$ cat src/rtl/uart_cmd_if.sv
// Byte stream from the UART receiver plus the audio configuration/status
// outputs of the command controller.
interface uart_cmd_if;
    logic [7:0] RX_DATA;
    logic       RX_VALID;
    logic       RX_FERR;
    logic [7:0] VOLUME;
    logic [7:0] NOTE;
    logic [1:0] WAVE;
    logic       ENABLE;
    logic       BUSY;
    logic       CMD_OK;
    logic       CMD_ERR;
    logic [2:0] ERR_CODE;
    logic [7:0] CMD_COUNT;

    modport master (
        output RX_DATA, RX_VALID, RX_FERR,
        input  VOLUME, NOTE, WAVE, ENABLE, BUSY, CMD_OK, CMD_ERR, ERR_CODE, CMD_COUNT
    );

    modport slave (
        input  RX_DATA, RX_VALID, RX_FERR,
        output VOLUME, NOTE, WAVE, ENABLE, BUSY, CMD_OK, CMD_ERR, ERR_CODE, CMD_COUNT
    );
endinterface

$ cat src/rtl/uart_cmd_controller.sv
// Parses SYNC/ADDR/DATA/CHK packets from the UART receiver, validates them and
// writes the audio configuration registers; reports completion and errors.
module uart_cmd_controller #(
    parameter int unsigned TIMEOUT_CYCLES = 500000,
    parameter logic [7:0]  SYNC_BYTE      = 8'hA5
) (
    input logic       CLK50MHz,
    input logic       RESET,
    uart_cmd_if.slave bus
);
    typedef enum logic [2:0] {S_IDLE, S_ADDR, S_DATA, S_CHECK, S_APPLY} state_t;

    localparam logic [2:0] ERR_NONE    = 3'd0;
    localparam logic [2:0] ERR_CHK     = 3'd1;
    localparam logic [2:0] ERR_ADDR    = 3'd2;
    localparam logic [2:0] ERR_TIMEOUT = 3'd3;
    localparam logic [2:0] ERR_FRAME   = 3'd4;
    // Compared against the pre-increment count: the abort lands on the edge
    // where the counter would reach TIMEOUT_CYCLES-1.
    localparam logic [19:0] TIMER_LAST = 20'(TIMEOUT_CYCLES - 2);

    state_t      state_q, state_d;
    logic [19:0] timer_q, timer_d;
    logic [7:0]  addr_q, data_q;
    logic        latch_addr, latch_data;
    logic        byte_ok, sync_seen;

    logic [7:0]  volume_q, volume_d;
    logic [7:0]  note_q, note_d;
    logic [1:0]  wave_q, wave_d;
    logic        enable_q, enable_d;
    logic        busy_q;
    logic        cmd_ok_q, cmd_ok_d;
    logic        cmd_err_q, cmd_err_d;
    logic [2:0]  err_code_q, err_code_d;
    logic [7:0]  cmd_count_q, cmd_count_d;

    function automatic logic [7:0] checksum(input logic [7:0] a, input logic [7:0] d);
        logic [7:0] sum;
        sum = a + d;
        return ~sum;
    endfunction

    assign byte_ok   = bus.RX_VALID && !bus.RX_FERR;
    assign sync_seen = byte_ok && (bus.RX_DATA == SYNC_BYTE);

    always_ff @(posedge CLK50MHz or negedge RESET) begin
        if (!RESET) begin
            state_q <= S_IDLE;
            timer_q <= '0;
        end else begin
            state_q <= state_d;
            timer_q <= timer_d;
        end
    end

    always_comb begin
        state_d     = state_q;
        timer_d     = timer_q;
        latch_addr  = 1'b0;
        latch_data  = 1'b0;
        volume_d    = volume_q;
        note_d      = note_q;
        wave_d      = wave_q;
        enable_d    = enable_q;
        cmd_ok_d    = 1'b0;
        cmd_err_d   = 1'b0;
        err_code_d  = err_code_q;
        cmd_count_d = cmd_count_q;
        case (state_q)
            S_IDLE: begin
                if (sync_seen) begin
                    state_d = S_ADDR;
                    timer_d = '0;
                end
            end
            S_APPLY: begin
                case (addr_q)
                    8'h00:   volume_d = data_q;
                    8'h01:   note_d   = data_q;
                    default: begin
                        wave_d   = data_q[2:1];
                        enable_d = data_q[0];
                    end
                endcase
                cmd_ok_d    = 1'b1;
                err_code_d  = ERR_NONE;
                cmd_count_d = cmd_count_q + 8'd1;
                state_d     = S_IDLE;
                // A SYNC landing in the apply cycle starts the next packet at once.
                if (sync_seen) begin
                    state_d = S_ADDR;
                    timer_d = '0;
                end
            end
            default: begin
                timer_d = timer_q + 20'd1;
                if (bus.RX_VALID && bus.RX_FERR) begin
                    state_d    = S_IDLE;
                    cmd_err_d  = 1'b1;
                    err_code_d = ERR_FRAME;
                end else if (bus.RX_VALID) begin
                    timer_d = '0;
                    case (state_q)
                        S_ADDR: begin
                            latch_addr = 1'b1;
                            state_d    = S_DATA;
                        end
                        S_DATA: begin
                            latch_data = 1'b1;
                            state_d    = S_CHECK;
                        end
                        default: begin
                            if (bus.RX_DATA != checksum(addr_q, data_q)) begin
                                state_d    = S_IDLE;
                                cmd_err_d  = 1'b1;
                                err_code_d = ERR_CHK;
                            end else if (addr_q > 8'h02) begin
                                state_d    = S_IDLE;
                                cmd_err_d  = 1'b1;
                                err_code_d = ERR_ADDR;
                            end else begin
                                state_d = S_APPLY;
                            end
                        end
                    endcase
                end else if (timer_q == TIMER_LAST) begin
                    state_d    = S_IDLE;
                    cmd_err_d  = 1'b1;
                    err_code_d = ERR_TIMEOUT;
                end
            end
        endcase
    end

    always_ff @(posedge CLK50MHz) begin
        if (latch_addr) addr_q <= bus.RX_DATA;
        if (latch_data) data_q <= bus.RX_DATA;
    end

    always_ff @(posedge CLK50MHz or negedge RESET) begin
        if (!RESET) begin
            volume_q    <= 8'h80;
            note_q      <= 8'h00;
            wave_q      <= 2'd0;
            enable_q    <= 1'b0;
            busy_q      <= 1'b0;
            cmd_ok_q    <= 1'b0;
            cmd_err_q   <= 1'b0;
            err_code_q  <= ERR_NONE;
            cmd_count_q <= 8'h00;
        end else begin
            volume_q    <= volume_d;
            note_q      <= note_d;
            wave_q      <= wave_d;
            enable_q    <= enable_d;
            busy_q      <= (state_d != S_IDLE);
            cmd_ok_q    <= cmd_ok_d;
            cmd_err_q   <= cmd_err_d;
            err_code_q  <= err_code_d;
            cmd_count_q <= cmd_count_d;
        end
    end

    assign bus.VOLUME    = volume_q;
    assign bus.NOTE      = note_q;
    assign bus.WAVE      = wave_q;
    assign bus.ENABLE    = enable_q;
    assign bus.BUSY      = busy_q;
    assign bus.CMD_OK    = cmd_ok_q;
    assign bus.CMD_ERR   = cmd_err_q;
    assign bus.ERR_CODE  = err_code_q;
    assign bus.CMD_COUNT = cmd_count_q;
endmodule

$ cat src/flat_wrapper.sv
// flat-port wrapper written by rule: the top's interface ports become plain ports
module uart_cmd_controller_flat 
#(
    parameter int unsigned TIMEOUT_CYCLES = 500000,
    parameter logic [7:0]  SYNC_BYTE      = 8'hA5
)
  (CLK50MHz, RESET, bus_RX_DATA, bus_RX_VALID, bus_RX_FERR, bus_VOLUME, bus_NOTE, bus_WAVE, bus_ENABLE, bus_BUSY, bus_CMD_OK, bus_CMD_ERR, bus_ERR_CODE, bus_CMD_COUNT);
  uart_cmd_if bus_i ();
  input logic CLK50MHz;
  input logic RESET;
  input wire logic [$bits(bus_i.RX_DATA)-1:0] bus_RX_DATA;
  input wire logic [$bits(bus_i.RX_VALID)-1:0] bus_RX_VALID;
  input wire logic [$bits(bus_i.RX_FERR)-1:0] bus_RX_FERR;
  output wire logic [$bits(bus_i.VOLUME)-1:0] bus_VOLUME;
  output wire logic [$bits(bus_i.NOTE)-1:0] bus_NOTE;
  output wire logic [$bits(bus_i.WAVE)-1:0] bus_WAVE;
  output wire logic [$bits(bus_i.ENABLE)-1:0] bus_ENABLE;
  output wire logic [$bits(bus_i.BUSY)-1:0] bus_BUSY;
  output wire logic [$bits(bus_i.CMD_OK)-1:0] bus_CMD_OK;
  output wire logic [$bits(bus_i.CMD_ERR)-1:0] bus_CMD_ERR;
  output wire logic [$bits(bus_i.ERR_CODE)-1:0] bus_ERR_CODE;
  output wire logic [$bits(bus_i.CMD_COUNT)-1:0] bus_CMD_COUNT;
  assign bus_i.RX_DATA = bus_RX_DATA;
  assign bus_i.RX_VALID = bus_RX_VALID;
  assign bus_i.RX_FERR = bus_RX_FERR;
  assign bus_VOLUME = bus_i.VOLUME;
  assign bus_NOTE = bus_i.NOTE;
  assign bus_WAVE = bus_i.WAVE;
  assign bus_ENABLE = bus_i.ENABLE;
  assign bus_BUSY = bus_i.BUSY;
  assign bus_CMD_OK = bus_i.CMD_OK;
  assign bus_CMD_ERR = bus_i.CMD_ERR;
  assign bus_ERR_CODE = bus_i.ERR_CODE;
  assign bus_CMD_COUNT = bus_i.CMD_COUNT;
  uart_cmd_controller #(.TIMEOUT_CYCLES(TIMEOUT_CYCLES), .SYNC_BYTE(SYNC_BYTE)) u_core (.CLK50MHz(CLK50MHz), .RESET(RESET), .bus(bus_i));
endmodule
$ cat config.mk
export PLATFORM = ihp-sg13g2
export DESIGN_NAME = uart_cmd_controller_flat
export DESIGN_NICKNAME = d
export VERILOG_FILES = /design/src/rtl/uart_cmd_if.sv /design/src/rtl/uart_cmd_controller.sv /design/src/flat_wrapper.sv
export SDC_FILE = /design/constraint.sdc
export NUM_CORES = 1
export LEC_CHECK = 0
export BUFFER_PORTS_ARGS = -buffer_cell sg13g2_buf_2
export CORE_MARGIN = 22
export CORE_UTILIZATION = 54
export DETAILED_ROUTE_END_ITERATION = 7
export PLACE_DENSITY_LB_ADDON = 0.1
export RECOVER_POWER = 25
export SLEW_MARGIN = 20
export SYNTH_ARGS = -nofsm -noshare
export SYNTH_HDL_FRONTEND = slang
export SYNTH_SLANG_ARGS = --single-unit
$ cat constraint.sdc
create_clock -name CLK50MHz -period 1.73 [get_ports CLK50MHz]
set_input_delay 0.173 -clock CLK50MHz [delete_from_list [all_inputs] [get_ports CLK50MHz]]
set_output_delay 0.173 -clock CLK50MHz [all_outputs]
set_load 0.01 [all_outputs]
## Yosys cells after proc, flatten, opt, wreduce, memory -nomap -nowiden

Cells that the tools add are included.

- Add/subtract/negate cells: 3
- $lt $le $gt $ge: 1
- Equal/unequal tests: 10
- Mux-type cells: 36
- Bitwise operators: 3
- Reductions and logical operators: 15

Operators with widths:

| operator | count |
|---|---|
| 20-bit 2-to-1 mux | 4 |
| 3-bit 2-to-1 mux | 12 |
| 20-bit by 1-bit adder with 20-bit output (second input constant) | 1 |
| 20-bit by 19-bit == test with 1-bit output (second input constant) | 1 |
| 3-bit case mux with 2 select lines | 3 |
| 1-bit 2-to-1 mux | 17 |
| 8-bit by 1-bit adder with 8-bit output (second input constant) | 1 |
| 8-bit adder | 1 |
| 8-bit by 1-bit == test with 1-bit output (second input constant) | 1 |
| 8-bit == test (second input constant) | 1 |
| 8-bit by 2-bit greater-than comparator with 1-bit output (second input constant) | 1 |
| 8-bit zero test | 1 |
| 8-bit != test | 1 |
| 8-bit NOT | 1 |
| 2-bit AND reduction | 3 |
| 2-bit OR reduction | 3 |
| 5-bit by 1-bit != test with 1-bit output (second input constant) | 1 |
| 4-bit by 2-bit != test with 1-bit output (second input constant) | 1 |
| 4-bit AND reduction | 1 |
| 4-bit nonzero test | 1 |
| 3-bit by 1-bit == test with 1-bit output (second input constant) | 1 |
| 3-bit by 2-bit == test with 1-bit output (second input constant) | 1 |
| 3-bit == test (second input constant) | 1 |
| 1-bit logical AND | 3 |
| 5 further kinds | 6 |

- Register bits: 72
- Input bits: 12
- Output and inout bits: 33
- Word-level logic and storage cells: 81

## Depth between registers and ports, before layout

- Word-level depth: 9
- Mapped depth: 9
- Gate-level depth less buffers: 8

## Worst setup path before layout

No wires, ideal clock.

- Kind: register to register
- From: register u_core.data_q[0]
- To: register u_core.err_code_q[1], in the netlist u_core.bus.ERR_CODE[1]
- Library setup time: 0.118 ns
- Arrival: 1.481 ns
- Data required time: 1.612 ns
- Slack: 0.130 ns
- Cell stages (with the launch flop): 10
- Buffers on the path: 1
- Cell sequence: dfrbpq_1 buf_8 nand3_1 a221oi_1 o21ai_1 a221oi_1 or3_1 and4_2 nor2_2 mux2_1

- Word-level cells in the longest chain between the ends: 8
- Elaborated cells between the ends (all ways): 10
- Classes of those cells: add/sub (1); eq/ne (2); mux (5); bitwise (1); reduce/logical (1)

Ends and longest elaborated chain:

| what | RTL line | RTL |
|---|---|---|
| start: declaration | uart_cmd_controller.sv:24 | `logic [7:0] addr_q, data_q;` |
| start signal: assignment | uart_cmd_controller.sv:138 | `if (latch_data) data_q <= bus.RX_DATA;` |
| 8-bit adder (*) | uart_cmd_controller.sv:40 | `sum = a + d;` |
| 8-bit NOT (*) | uart_cmd_controller.sv:41 | `return ~sum;` |
| 8-bit != test (*) | uart_cmd_controller.sv:114 | `if (bus.RX_DATA != checksum(addr_q, data_q)) begin` |
| 3-bit 2-to-1 mux | uart_cmd_controller.sv:114 |  |
| 3-bit 2-to-1 mux | uart_cmd_controller.sv:104 | `case (state_q)` |
| 3-bit 2-to-1 mux | uart_cmd_controller.sv:102 | `end else if (bus.RX_VALID) begin` |
| 3-bit 2-to-1 mux | uart_cmd_controller.sv:98 | `if (bus.RX_VALID && bus.RX_FERR) begin` |
| 3-bit case mux with 2 select lines | uart_cmd_controller.sv:70 | `case (state_q)` |
| end signal: assignment | uart_cmd_controller.sv:160 | `err_code_q <= err_code_d;` |
| end: declaration | uart_cmd_controller.sv:35 | `logic [2:0] err_code_q, err_code_d;` |

Every way passes the cells marked *; elsewhere a longest branch is shown, timed or not. The select of a mux whose other input is x is not followed.
A chain may end at the register's enable or synchronous reset.

## Worst setup path in the final report

- From: register u_core.data_q[1]
- To: register u_core.err_code_q[1], in the netlist u_core.bus.ERR_CODE[1]

Same word-level chain as after synthesis.

==> impl_results.md <==
* Setup repair after global routing missed its margin: no
* Antenna Cells at 0
* Routed via count divided by cell count at 6.10
* Die Span X at 155 um
* Average wire per cell in the routed design at 25.1 um
* Number of sinks driven by the clock tree at 72
* CP Data Required Time at 1.95 ns
* Syn Inst Count at 376
* Nets at 493
* DR pass1 iterations at 4
* Worst slack on hold paths at 0.0317 ns
* Routed length on Metal3 at 5720 um
* Total Negative Setup Slacks at 0 ns
* Number of tap instances at 0
* Clock slew at the register clock pins of the worst setup and hold paths at 0.03 ns
* Initial Util at 0.551
* Proportion of synthesized chip area in sequential cells at 0.526
* Half-perimeter wire length after placement at 9260 um
* Ratio of cells with drive above 1 in the final layout at 0.154
* Multi-input combinational cell area at 0.00295 mm^2
* Synthesized area per cell at 17.8 um^2
* Arrival time at the worst endpoint at 1.90 ns
* Clock insertion delay at the later pin of the skew report at 0.33 ns
* Cell types with the largest area share after synthesis: dfrbpq_1, mux2_1, o21ai_1
* Count of state elements after synthesis at 72
* Total DRC errors in the routed layout at 0
* Worst hold path class: in2reg
* Number of max-capacitance violations reported at 0
* Critical-path maximum fanout at 5
* Cell type with the largest total area after synthesis: dfrbpq_1
* Leakage power at 317 nW
* Clock tree from TritonCTS: done
* GRT Util Overall at 0.0708
* Max-fanout violation count at 1
* Layout fillers at 593
* Non-Filler Cell Area, Final at 0.00783 mm^2
* Final max-slew violation count at 0
* Most frequent cell after synthesis: dfrbpq_1
* Drt initial violations at 163
* Routed Wire Length at 12200 um
* Outcome: finished with violations
* Total congestion overflow after global routing at 0
* Post-Synthesis Cell Area at 0.00670 mm^2
* Count of H-tree levels built during CTS at 4
* Violated checks: fanout limit
* Final period util at 0.972
* Pwr dens at 525 mW/mm^2
* Placeable core area at 0.0122 mm^2
* Overall die height at 155 um
* Synth warn at 1
* Top post-synthesis cells by count: dfrbpq_1, o21ai_1, nand2_1
* Most used flip-flop cell after synthesis: dfrbpq_1
* Final Skew at 0.00573 ns
* Residual antenna-violating net count after detailed routing at 0
* Metal2 WL at 6250 um
* Yosys top cell area share at 0.526
* Minimum clock period at 1.68 ns
* Row Count at 29
* Final GP Congestion at 0.494
* Clk root buf: buf_4
* Setup-failing EPs final at 0
* Metal4 WL at 234 um
* Number of buffers added on ports at 44
* Pin count of the biggest net entering global routing at 17
* Global-route wire length before repair at 19200 um
* Antenna violations before repair at 0
* Number of buffers added by the clock tree synthesis step at 17
* I/O pins at 45
* Placed inst area at 0.00735 mm^2
* Maximum VDD drop at 0.00713 V
* Count of hold-fix buffers inserted at cts at 0
* Die area at 0.0242 mm^2
* Crit path launch type: register
* Number of global-route vias before repair at 3008
* Hold Violations, Final at 0
* Layout area overhead at 16.8%
* Total number of vias at 2973
* Hold-critical path depth at 3
* Worst Reg2Reg Path Length in Cells at 9
* Synth unique cells at 34
* Relative max-transition margin at 0.844
* Max clock buf depth at 2
* Peak Freq at 595 MHz
* Worst Setup End Kind: register
* Sequential cell area at 0.00353 mm^2
* Least-Margin Pin Slew at 0.392 ns
* Critical path class: reg2reg
[metal layers]
| metal | global-route usage | share of wire |
|---|---|---|
| Metal4 | 0.000960 | 0.019 |
| Metal3 | 0.117 | 0.47 |
| Metal5 | 0 | 0.00016 |
| Metal2 | 0.172 | 0.51 |
[final cells by class]
type / count / share of cell area
tie cells: 16 / 0.0148
clock buffers: 17 / 0.0501
clock inverters: 8 / 0.00556
repair buffers: 85 / 0.0902
multi-input cells: 272 / 0.377
flip-flops and latches: 72 / 0.451
inverters: 17 / 0.0118
[repair_timing]
action / 4_1_cts / 5_1_grt
resized for setup: 0 / 4
setup endpoints to repair: 4 / 6
pin swaps: 1 / 6
setup buffers: 1 / 2
[metrics by stage]
stage / std cells / worst slack, ns / power, mW / util
2_1_floorplan: 391 / 0.130 / 2.79 / -
3_3_place_gp: 459 / 0.0751 / 2.92 / 0.604
3_5_place_dp: 459 / -0.0333 / 2.93 / 0.604
4_1_cts: 485 / 0.0474 / 4.12 / 0.641
5_1_grt: 487 / 0.00534 / 4.25 / 0.644
6_report: 487 / 0.0479 / 4.11 / 0.644
[kinds of logic after synthesis]
kind of cell / count (synthesis) / share of synthesized area
AOI/OAI and AO/OA: 82 / 0.118
xor gates and xnor gates: 28 / 0.0606
buffers and inverters: 31 / 0.0360
DFF: 72 / 0.526
muxes: 29 / 0.0796
other: 1 / 0.00108
and+or+nand+nor: 133 / 0.179
[path summary, 6_finish.rpt]
path,startpoint,endpoint,slack [ns]
worst min register to register,u_core.bus.CMD_COUNT[7]$_DFFE_PN0P_,u_core.bus.CMD_COUNT[7]$_DFFE_PN0P_,0.28
worst max register to register,u_core.data_q[1]$_DFFE_PP_,u_core.bus.ERR_CODE[1]$_DFFE_PN0P_,0.05
min in group asynchronous,RESET,u_core.bus.NOTE[0]$_DFFE_PN0P_,0.16
worst max-delay path,u_core.data_q[1]$_DFFE_PP_,u_core.bus.ERR_CODE[1]$_DFFE_PN0P_,0.05
max in group asynchronous,RESET,u_core.timer_q[9]$_DFFE_PN0P_,1.06
worst min-delay path,bus_RX_DATA[4],u_core.data_q[4]$_DFFE_PP_,0.03
[registers in the layout, indices dropped and copies added (netlist names)]
| signal | flops |
|---|---|
| u_core.bus.VOLUME | 8 |
| u_core.bus.CMD_ERR | 1 |
| u_core.data_q | 8 |
| u_core.state_q | 3 |
| u_core.bus.CMD_OK | 1 |
| u_core.bus.BUSY | 1 |
| u_core.timer_q | 20 |
| u_core.bus.CMD_COUNT | 8 |
| u_core.bus.NOTE | 8 |
| u_core.bus.WAVE | 2 |
| u_core.bus.ERR_CODE | 3 |
| u_core.addr_q | 8 |
| u_core.bus.ENABLE | 1 |
[where the power goes]
part           switching [mW]  internal (mW)
registers              0.0865           2.39
logic                   0.255          0.194
clock network           0.467          0.710
total                   0.808           3.30
[worst max-delay path: stages (launching register included)]
cell and delay, ns:
dfrbpq_1 0.23, nand3_1 0.14, a221oi_1 0.17, buf_2 0.14
o21ai_1 0.13, a221oi_1 0.19, or3_1 0.14, and4_2 0.22
nor2_2 0.07, mux2_1 0.14
[cells in the final DEF, fill, tap and decap left out, types with 5 or more instances in the layout]
cell type	instances
nor2_1	26
nand2b_1	7
tiehi	16
mux2_1	25
dfrbpq_1	71
buf_8	16
xnor2_1	22
buf_1	39
o21ai_1	49
buf_2	45
nor3_1	9
inv_1	25
nor4_1	7
a21oi_1	20
a21o_1	5
nand2_1	28
nor2b_1	5
xor2_1	6
and2_1	7
nand4_1	8
nand3_1	18
No activity file was read; power rests on OpenSTA's default activity.
